`src/rtl/memory_pkg.sv`:
```
// Shared types and constants for the memory bank: controller states and the
// encoding of the read/write request flag.
package memory_pkg;

  typedef enum logic {
    CLEAR = 1'b0,
    IDLE  = 1'b1
  } state_e;

  localparam logic RD = 1'b0;
  localparam logic WR = 1'b1;

endpackage

```
`src/rtl/memory_bank_if.sv`:
```
// Request/response bus of the memory bank; the requester is the master and
// the bank itself is the slave.
interface memory_bank_if #(
  parameter int DATA_W = 32,
  parameter int DEPTH  = 8,
  parameter int ADDR_W = $clog2(DEPTH)
);

  logic                  valid;
  logic                  ready;
  logic                  rW;
  logic [ADDR_W-1:0]     addr;
  logic [DATA_W-1:0]     din;
  logic [DATA_W/8-1:0]   byteEn;
  logic                  clr;
  logic [DATA_W-1:0]     dout;
  logic                  doutValid;
  logic                  addrErr;

  modport master (
    output valid, rW, addr, din, byteEn, clr,
    input  ready, dout, doutValid, addrErr
  );

  modport slave (
    input  valid, rW, addr, din, byteEn, clr,
    output ready, dout, doutValid, addrErr
  );

endinterface

```
`src/rtl/memory_bank.sv`:
```
// Word-addressed register-array memory with byte-lane writes, one-cycle read
// latency, address-range error reporting and a one-word-per-cycle clear sweep.
module memory_bank
  import memory_pkg::*;
#(
  parameter int DATA_W = 32,
  parameter int DEPTH  = 8,
  parameter int ADDR_W = $clog2(DEPTH)
) (
  input  logic           clk,
  input  logic           rst_n,
  memory_bank_if.slave   bus
);

  localparam int NB = DATA_W / 8;

  state_e              state_q, state_d;
  logic [ADDR_W-1:0]   clrCnt_q, clrCnt_d;
  logic [DATA_W-1:0]   dout_q, dout_d;
  logic                doutValid_q, doutValid_d;
  logic                addrErr_q, addrErr_d;

  logic [DATA_W-1:0]   mem [DEPTH];

  logic                accept;
  logic                inRange;
  logic                clrDone;
  logic [DATA_W-1:0]   wrWord;

  assign bus.ready     = (state_q == IDLE) && !bus.clr;
  assign bus.dout      = dout_q;
  assign bus.doutValid = doutValid_q;
  assign bus.addrErr   = addrErr_q;

  assign accept  = bus.valid && bus.ready;
  assign inRange = 32'(bus.addr) < 32'(DEPTH);
  assign clrDone = clrCnt_q == ADDR_W'(DEPTH - 1);

  // Merge enabled byte lanes of the incoming data into the addressed word.
  always_comb begin
    wrWord = inRange ? mem[bus.addr] : '0;
    for (int b = 0; b < NB; b++) begin
      if (bus.byteEn[b]) wrWord[8*b +: 8] = bus.din[8*b +: 8];
    end
  end

  always_comb begin
    state_d     = state_q;
    clrCnt_d    = clrCnt_q;
    dout_d      = dout_q;
    doutValid_d = 1'b0;
    addrErr_d   = 1'b0;
    case (state_q)
      CLEAR: begin
        if (bus.clr) begin
          clrCnt_d = '0;
        end else if (clrDone) begin
          state_d  = IDLE;
          clrCnt_d = '0;
        end else begin
          clrCnt_d = clrCnt_q + ADDR_W'(1);
        end
      end
      IDLE: begin
        if (bus.clr) begin
          state_d  = CLEAR;
          clrCnt_d = '0;
        end else if (accept) begin
          addrErr_d = !inRange;
          if (bus.rW == RD) begin
            doutValid_d = 1'b1;
            dout_d      = inRange ? mem[bus.addr] : '0;
          end
        end
      end
      default: begin
        state_d  = CLEAR;
        clrCnt_d = '0;
      end
    endcase
  end

  always_ff @(posedge clk or negedge rst_n) begin
    if (!rst_n) begin
      state_q     <= CLEAR;
      clrCnt_q    <= '0;
      dout_q      <= '0;
      doutValid_q <= 1'b0;
      addrErr_q   <= 1'b0;
    end else begin
      state_q     <= state_d;
      clrCnt_q    <= clrCnt_d;
      dout_q      <= dout_d;
      doutValid_q <= doutValid_d;
      addrErr_q   <= addrErr_d;
    end
  end

  // The array has no reset; it is zeroed only by the sweep in CLEAR.
  always_ff @(posedge clk) begin
    if (state_q == CLEAR) begin
      mem[clrCnt_q] <= '0;
    end else if (accept && (bus.rW == WR) && inRange) begin
      mem[bus.addr] <= wrWord;
    end
  end

endmodule
```
`src/flat_wrapper.sv`:
```
// flat-port wrapper written by rule: the top's interface ports become plain ports
module memory_bank_flat import memory_pkg::*;
#(
  parameter int DATA_W = 32,
  parameter int DEPTH  = 8,
  parameter int ADDR_W = $clog2(DEPTH)
)
  (clk, rst_n, bus_valid, bus_rW, bus_addr, bus_din, bus_byteEn, bus_clr, bus_ready, bus_dout, bus_doutValid, bus_addrErr);
  memory_bank_if #(.DATA_W(DATA_W), .DEPTH(DEPTH), .ADDR_W(ADDR_W)) bus_i ();
  input  logic clk;
  input  logic rst_n;
  input wire logic [$bits(bus_i.valid)-1:0] bus_valid;
  input wire logic [$bits(bus_i.rW)-1:0] bus_rW;
  input wire logic [$bits(bus_i.addr)-1:0] bus_addr;
  input wire logic [$bits(bus_i.din)-1:0] bus_din;
  input wire logic [$bits(bus_i.byteEn)-1:0] bus_byteEn;
  input wire logic [$bits(bus_i.clr)-1:0] bus_clr;
  output wire logic [$bits(bus_i.ready)-1:0] bus_ready;
  output wire logic [$bits(bus_i.dout)-1:0] bus_dout;
  output wire logic [$bits(bus_i.doutValid)-1:0] bus_doutValid;
  output wire logic [$bits(bus_i.addrErr)-1:0] bus_addrErr;
  assign bus_i.valid = bus_valid;
  assign bus_i.rW = bus_rW;
  assign bus_i.addr = bus_addr;
  assign bus_i.din = bus_din;
  assign bus_i.byteEn = bus_byteEn;
  assign bus_i.clr = bus_clr;
  assign bus_ready = bus_i.ready;
  assign bus_dout = bus_i.dout;
  assign bus_doutValid = bus_i.doutValid;
  assign bus_addrErr = bus_i.addrErr;
  memory_bank #(.DATA_W(DATA_W), .DEPTH(DEPTH), .ADDR_W(ADDR_W)) u_core (.clk(clk), .rst_n(rst_n), .bus(bus_i));
endmodule
```
`config.mk`:
```
export PLATFORM = ihp-sg13g2
export DESIGN_NAME = memory_bank_flat
export DESIGN_NICKNAME = d
export VERILOG_FILES = /design/src/rtl/memory_pkg.sv /design/src/rtl/memory_bank_if.sv /design/src/rtl/memory_bank.sv /design/src/flat_wrapper.sv
export SDC_FILE = /design/constraint.sdc
export NUM_CORES = 1
export LEC_CHECK = 0
export BUFFER_PORTS_ARGS = -buffer_cell sg13g2_buf_2
export CORE_AREA = 20 20 230 390
export DETAILED_ROUTE_END_ITERATION = 6
export DIE_AREA = 0 0 250 410
export SLEW_MARGIN = 10
export SYNTH_ARGS = -nofsm -noshare
export SYNTH_HDL_FRONTEND = slang
export SYNTH_SLANG_ARGS = --single-unit
```
`constraint.sdc`:
```
create_clock -name clk -period 1.75 [get_ports clk]
set_clock_uncertainty 0.2 [all_clocks]
set_input_delay 0.175 -clock clk [delete_from_list [all_inputs] [get_ports clk]]
set_output_delay 0.175 -clock clk [all_outputs]
set_load 0.01 [all_outputs]
```
# Word-level counts from Yosys, hierarchy flattened
# Memory sizes are Yosys's and may differ from the RTL's.
# Cells that the tools add are included.
dict set report classes {
  n_addsub 1
  n_eq_ne 2
  n_mux 23
  bitwise 3
  reduce_logical 6
}
# operator count
set ops {}
lappend ops {{2-to-1 mux 32 bit} 1}
lappend ops {{2-to-1 mux 8 bit} 4}
lappend ops {{OR reduction 32 bit} 1}
lappend ops {{2-to-1 mux 1 bit} 12}
lappend ops {{2-to-1 mux 3 bit} 4}
lappend ops {{one-hot mux 3 bit (2 select lines)} 1}
lappend ops {{AND reduction 4 bit} 1}
lappend ops {{adder 3 x 1 -> 3 bit (second input constant)} 1}
lappend ops {{equality test 3 bit (second input constant)} 1}
lappend ops {{logical AND 1 bit} 3}
lappend ops {{NOT 1 bit} 3}
lappend ops {{!= test 2 bit (second input constant)} 1}
lappend ops {{one-hot mux 1 bit (2 select lines)} 1}
lappend ops {{logical NOT 1 bit} 1}
dict set report word_totals {
  regBits 37
  ram_bits 256
  output_inout_bits 35
  word_cells 40
  mem_count 1
}
# name depth width read_ports rd_ports_with_merged_regs write_ports line
set mem_list {}
lappend mem_list {u_core.mem 8 32 1 0 1 memory_bank.sv:23} ;# logic [DATA_W-1:0] mem [DEPTH];

# Depth between registers and ports, before layout
# Gate-level depths: netlist of the first run.
dict set report depth {
  word_depth 9
  depth_mapped 10
}

# Worst setup path before layout of the first run
# No wires, ideal clock.
dict set report synth_timing {
  path_kind {input-to-reg}
  from {input port bus_addr[2]}
  to {memory u_core.mem[0][0]}
  t_arrival_ns 1.094
  required_time_ns 1.428
  path_slack_ns 0.334
  stages 8
  cell_sequence {buf_16 buf_16 buf_8 or4_1 a22oi_1 buf_2 buf_8 mux2_1}
}
dict set report synth_between {
  elab_chain_cells 3
  elab_cells_between_ends 4
  cone_classes {mux (3); memory (1)}
}
# item line
set synth_lines {}
lappend synth_lines {{start, declared} flat_wrapper.sv:14} ;# input wire logic [$bits(bus_i.addr)-1:0] bus_addr;
lappend synth_lines {{memory read (8 x 32 bit)} n/a}
lappend synth_lines {{2-to-1 mux 8 bit} n/a}
lappend synth_lines {{2-to-1 mux 32 bit (no line)} n/a}
lappend synth_lines {{end, declared} memory_bank.sv:23}
# Parallel ways exist; a longest one is shown, timed or not.

# Worst setup path after layout of the first run
dict set report layout_timing {
  from {register u_core.state_q}
  to {memory u_core.mem[5][21]}
}
dict set report layout_between {
  elab_chain_cells 8
  elab_cells_between_ends 11
  cone_classes {mux (7); reduce/logical (4)}
}
# item line
set layout_lines {}
lappend layout_lines {{start, declared} memory_bank.sv:17} ;# state_e state_q, state_d;
lappend layout_lines {{start signal, assigned} memory_bank.sv:91} ;# state_q <= state_d;
lappend layout_lines {{logical AND 1 bit} memory_bank.sv:30} ;# assign bus.ready = (state_q == IDLE) && !bus.clr;
lappend layout_lines {{logical AND 1 bit} memory_bank.sv:35} ;# assign accept = bus.valid && bus.ready;
lappend layout_lines {{logical AND 1 bit} memory_bank.sv:103} ;# end else if (accept && (bus.rW == WR) && inRange) begin
lappend layout_lines {{2-to-1 mux 1 bit} memory_bank.sv:103}
lappend layout_lines {{2-to-1 mux 1 bit} memory_bank.sv:101} ;# if (state_q == CLEAR) begin
lappend layout_lines {{2-to-1 mux 1 bit (not written as such)} memory_bank.sv:104} ;# mem[bus.addr] <= wrWord;
lappend layout_lines {{OR reduction 32 bit (no line)} n/a}
lappend layout_lines {{2-to-1 mux 32 bit (no line), or another cell as far along} n/a}
# Parallel ways exist; a longest one is shown, timed or not.

==> impl_summary.md, run 1 <==
Place
Detailed placement ended at an HPWL of 35140 um. At the end of routability-driven placement, the weighted congestion stood at 0.4777. In this run, placement finished with an instance count of 1372. The number of I/O port buffers is 77.

Route
The routed design uses 19330 um of Metal3 wire. After detailed routing, the number of remaining DRC violations is 0. The detail route stage leaves a number of antenna-violating nets equal to 0. The routed layout has 8433 vias.

After detailed routing, the number of vias per cell comes to 5.856. The detailed router finished its first iteration with 336 violations. Wire segments on Metal4 add up to 548 um in the final route. The total wirelength of the detailed-routed design is 47250 um. Dividing the detail-routed wire length by the instance count gives 32.81 um.

The post-route Metal2 wirelength is 27360 um. The number of detailed-route iterations in the first pass is 4.

Setup path
The data arrival time of the worst path is 1.64 ns. The worst setup path is captured at a register. The category of the worst setup path launch point is a register.

Along the worst path, the maximum fanout reaches 7. Measured in cells, the most critical reg-to-reg path has a length of 8. The category of the most critical setup path is reg2reg. For the worst setup path, the data required time is 1.70 ns.

Yosys
The number of different library cells used by synthesis comes to 31. The area share of the leading cell type in the synthesized netlist is 53.77%. The post-synthesis area per instance is 26.56 sq um. The synthesized instance count is 1005. By area the synthesized netlist is led by sg13g2_dfrbpq_1 54%, sg13g2_mux2_1 27%, sg13g2_mux4_1 4.3%. The mapped netlist covers 0.02670 sq mm. Summing the sequential cell areas from Yosys gives 53.77% of the chip area. Ranked by instance count, the synthesized netlist is headed by 400 x sg13g2_mux2_1, 293 x sg13g2_dfrbpq_1, 32 x sg13g2_nor2b_1, 30 x sg13g2_mux4_1, 30 x sg13g2_nor3_2.

The count of state elements after synthesis is 293. In the synthesized netlist the dominant register cell turns out to be sg13g2_dfrbpq_1. In the post-synthesis netlist, the cell with the most instances is sg13g2_mux2_1.

The cell accounting for the most synthesized area is sg13g2_dfrbpq_1. For this run, the number of Yosys warnings is 1.

Timing
The number of hold violations in the final report was 0. The max-fanout violation count was 0. The final count of negative-setup-slack endpoints is 0. Headroom to the max-slew limit came out at 87.11%. After layout, the worst path uses 96.87% of the clock period. In the final timing run, aggregate negative setup slack is 0 ns. The max-slew violation total from the final report is 0. Timing would allow up to 589.9 MHz.

The time the final worst path needs with I/O delays and setup is 1.695 ns. For the pin with the worst max-slew slack, the measured transition is 0.3231 ns.

Finish
In the final layout, the multi-input gates occupy 0.01039 sq mm. The sequential standard cell area is 0.01435 sq mm. Compared with the post-synthesis result, the final layout area differs by 17.52%.

Once layout is complete, the utilization of the core stands at 40.79%. The final net count is 1482. The antenna cell count is 0. The share of layout cells above drive strength 1 is 18.13%. The filler cells instantiated in the layout total 4510. The number of standard cells in the layout, taps in and fillers out is 1440.

GRT
For this run the aggregate overflow at the end of global routing stands at 0. The wire length of the first global-routing pass is 70340 um. The maximum number of pins on one net before global-route repair is 9. For this run, the total global-route usage over all layers was measured as 6.133%.

The number of global-route vias before repair came to 9110. The initial antenna violation count is 0.

Floorplanning
The height of the die is 410 um. The width of the die is 250 um. The area of the placeable core is 0.07691 sq mm. Once the floorplan was initialized, standard cells occupied 34.71% of the core.

79 I/O pins were placed. The row count is 97. The die outline area is 0.1025 sq mm. Tap insertion was completed with 0 tapcells.

Clock network
The maximum level of the CTS H-tree is 3. For this design, the sink count on the clock tree is 293. The clock tree from TritonCTS is done. The clock-pin transition on the worst setup and hold timing paths is 0.02 ns. CTS placed an instance of sg13g2_buf_16 at the clock tree root. Clock latency on the worst-skew pair, taken at its later pin, is 0.28 ns. The TritonCTS buffer count is 46. The clock passes through at most 3 buffers.

Min path
The worst hold-check path type is in2async.

Job
Max-cap violations in this run came to 0.

Outcome
The flow ran to the end, and the final reports show no timing, DRC or antenna violations.

Pwr
The ratio of total power to cell area is 514.4 mW/mm^2. The worst-case IR drop observed on VDD is 7.166 mV. In this run the static leakage power is 3065 nW.
==> final cells by class <==
type                    count  share of cell area [%]
flip-flops and latches    293                   45.75
repair buffers            213                   7.883
inverters                   5                  0.1272
clock buffers              50                   7.160
multi-input cells         622                   33.13
tie cells                 257                   5.946
==> sequential cells by signal, summed over array words and instances (netlist names) <==
signal,cells
u_core.bus.dout,32
u_core.bus.doutValid,1
u_core.clrCnt_q,3
u_core.mem,256
u_core.state_q,1
==> kinds of logic after synthesis <==
kind of cell / count (synthesis) / synth area share, %
buffers and inverters: 88 / 7.273
other: 2 / 0.05437
AND/OR/NAND/NOR: 156 / 6.117
XOR/XNOR: 2 / 0.1087
AO/OA/AOI/OAI: 34 / 1.209
flip-flops: 293 / 53.77
multiplexers: 430 / 31.47
==> layer usage <==
metal	vias up	GRT usage, %	part of all wire, %
Metal4	0	0.02544	1.2
Metal1	4487	-	-
Metal2	3877	16.26	58
Metal5	-	0	0
Metal3	69	8.997	41
==> metrics by stage <==
| step | hold slack (ns) | power (mW) | setup WS (ns) | cell area, sq um |
|---|---|---|---|---|
| after floorplan | 0.06736 | 9.906 | 0.3338 | 28550 |
| after global placement | 0.07722 | 10.04 | -0.06988 | 28850 |
| after detailed placement | 0.08137 | 10.04 | -0.1026 | 28850 |
| after CTS | 0.01285 | 16.20 | 0.002125 | 31140 |
| after global routing | 0.003704 | 16.51 | -0.01540 | 31370 |
| final | 0.04103 | 16.14 | 0.05481 | 31370 |
==> repair_timing <==
item | CTS | global route
pin swaps | 0 | 11
hold buffers | 2 | 0
gates resized for setup | 1 | 1
hold endpoints to repair | 5 | 0
setup endpoints to repair | 8 | 69
setup buffers | 0 | 16
==> power by group <==
part / internal (mW) / switching, mW
Sequential: 9.10 / 0.0100
Combinational: 0.462 / 0.397
Clock: 4.11 / 2.05
==> cell usage in the layout, fill, tap and decap left out <==
cell                  netlist  layout
sg13g2_buf_1               10      51
sg13g2_mux4_1              30      30
sg13g2_mux2_1             400     400
sg13g2_buf_8               23      35
sg13g2_nand2b_2             1       1
sg13g2_a22oi_1              8       8
sg13g2_buf_2               16     103
sg13g2_nor4_2               2       2
sg13g2_buf_16              21      49
sg13g2_nor2b_1             32      32
sg13g2_a21oi_1              4       4
sg13g2_nand2_1             18      18
sg13g2_inv_1                4       4
sg13g2_tielo                1       1
sg13g2_inv_8                1       1
sg13g2_dfrbpq_1           293     293
sg13g2_xor2_1               2       2
sg13g2_nand4_1              2       2
sg13g2_nand3b_1             1       1
sg13g2_nor3_2              30      31
sg13g2_nand2b_1            19      19
sg13g2_o21ai_1             22      22
sg13g2_buf_4               13      23
sg13g2_or2_1                1       1
sg13g2_dlygate4sd3_1        0       2
sg13g2_tiehi                1     256
sg13g2_and2_1               2       2
sg13g2_or4_1                2       2
sg13g2_nor3_1               3       2
sg13g2_nor2_2              16      16
sg13g2_nor2_1              25      25
sg13g2_nand3_1              2       2
==> worst max-delay path, cell delays in order, from the launching register on <==
cell and delay (ns):
sg13g2_dfrbpq_1 0.24, sg13g2_nand2b_2 0.15, sg13g2_inv_8 0.05, sg13g2_nand3_1 0.21, sg13g2_a22oi_1 0.17, sg13g2_buf_1 0.13
sg13g2_buf_2 0.11, sg13g2_buf_4 0.15, sg13g2_mux2_1 0.17
==> worst paths after layout <==
path | start | to | slack (ns)
max reg2reg | u_core.state_q$_DFF_PN0_ | u_core.mem[5][21]$_DFFE_PP_ | 0.05
min reg2reg | u_core.mem[0][2]$_DFFE_PP_ | u_core.mem[0][2]$_DFFE_PP_ | 0.09
min in group clk | bus_valid | u_core.bus.doutValid$_DFF_PN0_ | 0.05
max | u_core.state_q$_DFF_PN0_ | u_core.mem[5][21]$_DFFE_PP_ | 0.05
min | rst_n | u_core.bus.dout[14]$_DFFE_PN0P_ | 0.04
max in group asynchronous | rst_n | u_core.bus.dout[25]$_DFFE_PN0P_ | 0.92
Power figures use the tool's default switching activity.
==> inputs of run 2 (changes only) <==
--- a/config.mk
+++ b/config.mk
@@ -9,6 +9,7 @@
 export CORE_AREA = 20 20 230 390
 export DETAILED_ROUTE_END_ITERATION = 6
 export DIE_AREA = 0 0 250 410
+export SETUP_SLACK_MARGIN = 0.3
 export SLEW_MARGIN = 10
 export SYNTH_ARGS = -nofsm -noshare
 export SYNTH_HDL_FRONTEND = slang
==> run 2 against run 1 <==
Combinational power grew 33%. Global-route usage is 0.23 points higher. First-iteration DRC count increased by 16%. Utilization increased by 3.2 points. Count of clock-buffer cells in the layout unchanged. Maximum frequency is 4.4% higher. Setup slack better by 0.072 ns. Critical endpoint is now u_core.mem[6][2]$_DFFE_PP_.
==> impl_summary.md, run 2 (synthesis gave the netlist of run 1 again) <==
Route
The total wirelength of the detailed-routed design is 50110 um (+6.1%). The post-route Metal2 wirelength is 28730 um (+5.0%). The vias per cell is 5.789 (-1.2%).

The post-detailed-route DRC marker count is 0 (unchanged). The number of DRC violations after detailed-routing iteration 0 is 390 (+16%). The Metal4 wire length is 1659 um (+200%).

The number of detailed-route iterations in the first pass came to 4 (unchanged). The total via count in the routed design is 8926 (+5.8%). The number of nets with antenna violations after routing is 0 (unchanged).

The routed wire length per instance is 32.50 um (-0.95%). The Metal3 layer wire length in the routed design was 19690 um (+1.9%).

Pwr
The proportion of total power due to net switching is 15.37% (+0.12 points). The sequential group share of total power came to 55.5% (-1.0 points). The power dissipated by switching net loads is 2.523 mW (+2.6%).

The combinational fraction of design power is 6.9% (+1.6 points). The clock power share is 37.6% (-0.6 points). The ratio of total power to cell area is 485.2 mW/mm^2 (-5.7%).

The leakage power summed over all cells is 2985 nW (-2.6%). The internal power contribution was 13.89 mW (+1.6%). The worst IR drop on VDD is 5.505 mV (-23%).

GRT
The maximum number of pins on one net before global-route repair is 9 (unchanged). The aggregate global-route resource usage was 6.360% (+0.23 points). The wire length of the first global-routing pass is 73030 um (+3.8%).

The initial antenna violation count is 0 (unchanged). The overall overflow remaining after global route was 0 (unchanged). The number of global-route vias before repair is 9507 (+4.4%).

Finish
The share of layout cells above drive strength 1 is 22.05% (+3.9 points). The final net count is 1584 (+6.9%). The top cell types in the final layout, fill and taps aside, are 400 x sg13g2_mux2_1, 292 x sg13g2_dfrbpq_1, 256 x sg13g2_tiehi, 115 x sg13g2_buf_2, 84 x sg13g2_buf_1. The number of fillers in the final layout is 4313 (-4.4%). From synthesis to final layout, the design area changed by 26.77%. The number of standard cells in the layout, taps in and fillers out is 1542 (+7.1%). The number of flip-flops in the largest register came to 256 (unchanged).

The post-route cell area is 0.03384 sq mm (+7.9%). Leaving out fill and tap cells, the most frequent cell in the layout is sg13g2_mux2_1. The antenna cell count came to 0 (unchanged). The fraction of the core area covered by cells at the end of the flow came to 44.00% (+3.2 points). The most flop-heavy register is u_core.mem.

Setup path
The maximum fanout along the worst path is 5 (-2). The worst-case register-to-register setup slack came to 0.13 ns (+0.07 ns). The kind of capture point of the worst setup path is a register. The data arrival time of the worst path came to 1.56 ns (-0.08 ns). The critical path data required time came to 1.68 ns (-0.02 ns). The worst setup path is launched from a register.

The critical path in this run is classified as reg2reg.

Timing
The worst-margin pin slew is 0.3194 ns (-0.003784 ns). The final clock period utilization by the worst path is 92.78% (-4.1 points). The max-slew violation total from the final report was 0 (unchanged). The final count of negative-setup-slack endpoints came to 0 (unchanged). The worst hold margin was 0.05071 ns (+0.009681 ns). The time the final worst path needs with I/O delays and setup is 1.624 ns (-0.07150 ns). The worst slew slack as a fraction of its limit is 87.26% (+0.15 points). The upper clock frequency limit is 615.9 MHz (+4.4%). The max-fanout violation count is 0 (unchanged). Setup repair after global routing could not meet its margin everywhere. The number of hold violations in the final report is 0 (unchanged). The sum of negative setup slack is 0 ns (unchanged).

Place
The number of I/O port buffers came to 77 (unchanged). The weighted congestion at the end of routability-driven global placement was 0.4777 (unchanged). The instance count after placement with tap cells included is 1372 (unchanged). The HPWL after detailed placement is 35140 um (unchanged).

The total placed instance area came to 0.02885 sq mm (unchanged).

Floorplanning
The area of the placeable core came to 0.07691 sq mm (unchanged). The width of the die came to 250 um (unchanged). The tap cell count came to 0 (unchanged). The die outline area is 0.1025 sq mm (unchanged). The total I/O pin count is 79 (unchanged). The initial cell density of the core was 34.71% (unchanged). The row count is 97 (unchanged). The height of the die came to 410 um (unchanged).

Clock network
The number of sinks handled by clock tree synthesis came to 293 (unchanged). The largest buffer count on any clock path is 3 (unchanged). The root buffer cell chosen for the clock tree is sg13g2_buf_16. The maximum level of the CTS H-tree is 3 (unchanged). The TritonCTS buffer count is 46 (unchanged).

The clock tree from TritonCTS is done. The clock-pin transition on the worst setup and hold timing paths is 0.02 ns (about the same). The clock insertion delay at the later pin of the skew report is 0.27 ns (about the same).

Min path
The worst hold-check path type is in2async.

Outcome
The flow ran to the end, and the final reports show no timing, DRC or antenna violations.

Job
The count of maximum capacitance violations is 0 (unchanged).
[run 2: cell types whose count changed in the layout (fill, tap and decap cells not counted), sizes merged]
cell	previous run	this run
dlygate4sd3	2	3
buf	261	362
[run 2: metal layers]
layer   share of wire [%]  track usage [%]  vias to the layer above
Metal1                  -                -                     4707
Metal2                 57            17.09                     4039
Metal3                 39            9.054                      172
Metal4                3.3           0.1484                        8
Metal5              0.048                0                        -
[run 2: path summary, 6_finish.rpt]
check | startpoint | to | cells after the start
max | u_core.state_q$_DFF_PN0_ | u_core.mem[6][2]$_DFFE_PP_ | 14
min | rst_n | u_core.bus.dout[14]$_DFFE_PN0P_ | 1
max in group asynchronous | rst_n | u_core.bus.dout[25]$_DFFE_PN0P_ | 2
max reg2reg | u_core.state_q$_DFF_PN0_ | u_core.mem[6][2]$_DFFE_PP_ | 14
min in group clk | u_core.mem[0][2]$_DFFE_PP_ | u_core.mem[0][2]$_DFFE_PP_ | 2
min reg2reg | u_core.mem[0][2]$_DFFE_PP_ | u_core.mem[0][2]$_DFFE_PP_ | 2
[run 2: repair_timing]
item,in CTS,in global routing
hold buffers,3,0
setup endpoints to repair,288,276
pin swaps,43,13
hold endpoints to repair,5,0
setup buffers,78,39
gates resized for setup,59,80
cloned,0,0
[run 2: per-stage QoR]
| step | power, mW | setup slack, ns |
|---|---|---|
| after floorplan | 9.906 | 0.3338 |
| after global placement | 10.04 | -0.06988 |
| after detailed placement | 10.04 | -0.1026 |
| after CTS | 16.30 | 0.2933 |
| after global routing | 16.79 | 0.04473 |
| final | 16.42 | 0.1263 |
[run 2: area by class of cell]
cell class,instances,area [sq um],share of cell area (%)
clock buffer,50,2246,6.637
inverter,5,39.92,0.1179
multi-input combinational,622,10430,30.82
sequential,293,14360,42.42
tie,257,1865,5.511
timing repair buffer,315,4906,14.50
[run 2: power by group through the flow]
stage               clock network, mW  logic [mW]  registers [mW]
floorplan                           0       0.727            9.18
global placement                    0       0.854            9.18
detailed placement                  0       0.856            9.18
CTS                              6.23       0.960            9.11
global route                     6.48        1.20            9.11
finish                           6.17        1.14            9.11
[run 2: worst max-delay path: stages, from the launching register on]
cell and delay, ns:
sg13g2_dfrbpq_2 0.20, sg13g2_nand2b_2 0.09, sg13g2_buf_4 0.11, sg13g2_inv_8 0.03
sg13g2_nand4_1 0.09, sg13g2_buf_2 0.12, sg13g2_buf_1 0.08, sg13g2_buf_1 0.08
sg13g2_buf_1 0.07, sg13g2_buf_1 0.06, sg13g2_buf_1 0.06, sg13g2_buf_1 0.08
sg13g2_nand2_2 0.05, sg13g2_nand2_2 0.07, sg13g2_o21ai_1 0.10
==> inputs of run 3 (changes only) <==
--- a/config.mk
+++ b/config.mk
@@ -6,9 +6,10 @@
 export NUM_CORES = 1
 export LEC_CHECK = 0
 export BUFFER_PORTS_ARGS = -buffer_cell sg13g2_buf_2
-export CORE_AREA = 20 20 230 390
+export CORE_AREA = 20 20 188 316
 export DETAILED_ROUTE_END_ITERATION = 6
-export DIE_AREA = 0 0 250 410
+export DIE_AREA = 0 0 208 336
+export PLACE_DENSITY = 0.75
 export SETUP_SLACK_MARGIN = 0.3
 export SLEW_MARGIN = 10
 export SYNTH_ARGS = -nofsm -noshare
==> run 3 against run 2 <==
Clock power shrank 0.6%. Cell area shrank 2.3%. Critical path depth shrank 4. Non-clock buffer count shrank 40. Routed wire length shrank 8.3%. Utilization grew 24 points. Maximum frequency grew 4.1%.
==> impl_summary.md, run 3 (synthesis gave the netlist of run 1 again) <==
Outcome
The run finished with clean final reports.

Route
The number of nets with antenna violations after routing came to 0 (unchanged). The vias per cell is 5.820 (+0.55%). The total via count in the routed design came to 8742 (-2.1%). The routed wire length per instance was 30.60 um (-5.8%).

The Metal4 wire length came to 1538 um (-7.3%). The post-route Metal2 wirelength was 26070 um (-9.3%). The number of DRC violations after detailed-routing iteration 0 is 345 (-12%).

The total wirelength of the detailed-routed design came to 45960 um (-8.3%). The number of detailed-route iterations in the first pass came to 4 (unchanged). The Metal3 layer wire length in the routed design is 18310 um (-7.0%). The post-detailed-route DRC marker count is 0 (unchanged).

Timing
The worst hold margin came to 0.03066 ns (-0.02006 ns). The worst slew slack as a fraction of its limit came to 89.12% (+1.9 points). The sum of negative setup slack is 0 ns (unchanged).

The time the final worst path needs with I/O delays and setup was 1.560 ns (-0.06416 ns). Setup repair after global routing could not meet its margin everywhere. The final count of negative-setup-slack endpoints came to 0 (unchanged).

The number of hold violations in the final report is 0 (unchanged). The upper clock frequency limit was 641.2 MHz (+4.1%). The final clock period utilization by the worst path was 89.12% (-3.7 points). The max-slew violation total from the final report is 0 (unchanged).

The max-fanout violation count is 0 (unchanged). The worst-margin pin slew is 0.2728 ns (-0.04655 ns).

Setup path
By startpoint and endpoint, the worst setup path is classified as reg2reg. The data arrival time of the worst path came to 1.51 ns (-0.05 ns). The worst setup path is launched from a register. The worst reg2reg path startpoint is u_core.state_q$_DFF_PN0_. The critical path endpoint is u_core.mem[6][29]$_DFFE_PP_. The cell count of the worst reg-to-reg path is 10 (-4). The reg-to-reg endpoint is u_core.mem[6][29]$_DFFE_PP_. The worst-case register-to-register setup slack came to 0.19 ns (+0.06 ns). The worst setup path is captured at a register. The critical path data required time is 1.70 ns (+0.02 ns). The maximum fanout along the worst path is 5 (unchanged). The startpoint of the worst setup timing path is u_core.state_q$_DFF_PN0_.

Finish
Relative to the synthesized area, the layout overhead comes to 23.86%. The number of standard cells in the layout, taps in and fillers out is 1502 (-2.6%). In the layout the commonest cells are 400 x sg13g2_mux2_1, 292 x sg13g2_dfrbpq_1, 256 x sg13g2_tiehi, 108 x sg13g2_buf_2, 75 x sg13g2_buf_8.

The final net count is 1544 (-2.5%). The number of flip-flops in the largest register is 256 (unchanged). The area used by multi-input combinational logic is 0.01039 sq mm (-0.35%). The share of layout cells above drive strength 1 came to 21.37% (-0.68 points). The number of fillers in the final layout is 2080 (-52%). Leaving out fill and tap cells, the most frequent cell in the layout is sg13g2_mux2_1. The sequential standard cell area was 0.01436 sq mm (unchanged).

The register with the most flip-flops in the final layout is u_core.mem. The antenna cell count came to 0 (unchanged). The post-route cell area is 0.03306 sq mm (-2.3%). The fraction of the core area covered by cells at the end of the flow was 67.81% (+24 points).

Min path
The path class of the tightest hold or removal check is in2async.

Floorplanning
The width of the die is 208 um (-17%). The area of the placeable core is 0.04876 sq mm (-37%). The tap cell count is 0 (unchanged).

The die outline area came to 0.06989 sq mm (-32%). The row count is 77 (-21%). The height of the die is 336 um (-18%). The initial cell density of the core came to 54.75% (+20 points). The total I/O pin count is 79 (unchanged).

Clock network
The largest buffer count on any clock path is 3 (unchanged). The number of sinks handled by clock tree synthesis is 293 (unchanged). The clock-pin transition on the worst setup and hold timing paths is 0.03 ns (about the same). The clock insertion delay at the later pin of the skew report is 0.27 ns (about the same). The clock tree from TritonCTS is done. The TritonCTS buffer count is 46 (unchanged). The clock root buffer is sg13g2_buf_16.

The maximum level of the CTS H-tree came to 3 (unchanged).

GRT
The number of global-route vias before repair is 9291 (-2.3%). The initial antenna violation count came to 0 (unchanged). The wire length of the first global-routing pass came to 67780 um (-7.2%). The aggregate global-route resource usage is 8.554% (+2.2 points).

The overall overflow remaining after global route came to 0 (unchanged). The maximum number of pins on one net before global-route repair is 9 (unchanged).

Pwr
The power dissipated by switching net loads is 2.449 mW (-2.9%). The ratio of total power to cell area came to 492.3 mW/mm^2 (+1.5%). The clock power share is 37.6% (about the same). The proportion of total power due to net switching is 15.04% (-0.32 points). The combinational fraction of design power is 6.4% (-0.5 points). The internal power contribution is 13.83 mW (-0.48%).

The sequential group share of total power is 56.0% (+0.5 points). The worst IR drop on VDD is 5.225 mV (-5.1%). The leakage power summed over all cells is 1276 nW (-57%).

Place
The total placed instance area is 0.02903 sq mm (+0.63%). The HPWL after detailed placement came to 32960 um (-6.2%). The number of I/O port buffers is 77 (unchanged). The weighted congestion at the end of routability-driven global placement was 0.4950 (+3.6%). The instance count after placement with tap cells included is 1381 (+0.66%).

Job
The count of maximum capacitance violations is 0 (unchanged).
## run 3: power groups by stage
stage,clock (mW),combinational (mW),sequential (mW)
global route,6.40,1.10,9.11
finish,6.13,1.04,9.11
detailed placement,0,0.857,9.18
CTS,6.18,0.912,9.11
floorplan,0,0.727,9.18
global placement,0,0.854,9.18
## run 3: repair_timing
action | in CTS | in global routing
setup buffers | 33 | 37
hold buffers | 1 | 0
pin swaps | 26 | 20
gates resized for setup | 27 | 62
endpoints found under the setup margin | 279 | 273
endpoints found under the hold margin | 4 | 0
## run 3: metal layers
layer / global-route usage (%) / vias to the layer above / part of all wire [%]
Metal5: 0 / - / 0.078
Metal4: 0.07521 / 4 / 3.3
Metal3: 12.37 / 144 / 40
Metal2: 22.80 / 3974 / 57
Metal1: - / 4620 / -
## run 3: through the flow
stage               setup slack, ns  power (mW)
floorplan                    0.3338       9.906
global placement           -0.03064       10.04
detailed placement         -0.03069       10.04
CTS                          0.2721       16.20
global route                 0.1450       16.60
finish                       0.1905       16.28
## run 3: worst min-delay path by stage
stage / end / slack, ns / cells past startpoint
floorplan: u_core.bus.doutValid$_DFF_PN0_ / 0.07 / 0
global placement: u_core.mem[1][2]$_DFFE_PP_ / 0.08 / 2
finish: u_core.clrCnt_q[1]$_DFFE_PN0P_ / 0.03 / 1
detailed placement: u_core.mem[5][17]$_DFFE_PP_ / 0.08 / 2
global route: u_core.clrCnt_q[0]$_DFFE_PN0P_ / 0.02 / 1
CTS: u_core.clrCnt_q[1]$_DFFE_PN0P_ / 0.02 / 1
## run 3: area by class of cell
class	count	area share (%)
clock buffers	50	6.794
flip-flops and latches	293	43.42
repair buffers	275	12.59
multi-input cells	622	31.43
tie cells	257	5.641
inverters	5	0.1207
## run 3: critical path, stage by stage (launching register included)
cell             delay (ns)
sg13g2_dfrbpq_2        0.19
sg13g2_nand2b_2        0.06
sg13g2_buf_4           0.09
sg13g2_inv_8           0.03
sg13g2_nand4_1         0.15
sg13g2_buf_1           0.13
sg13g2_a22oi_1         0.12
sg13g2_buf_1           0.12
sg13g2_buf_8           0.10
sg13g2_buf_2           0.10
sg13g2_mux2_1          0.16
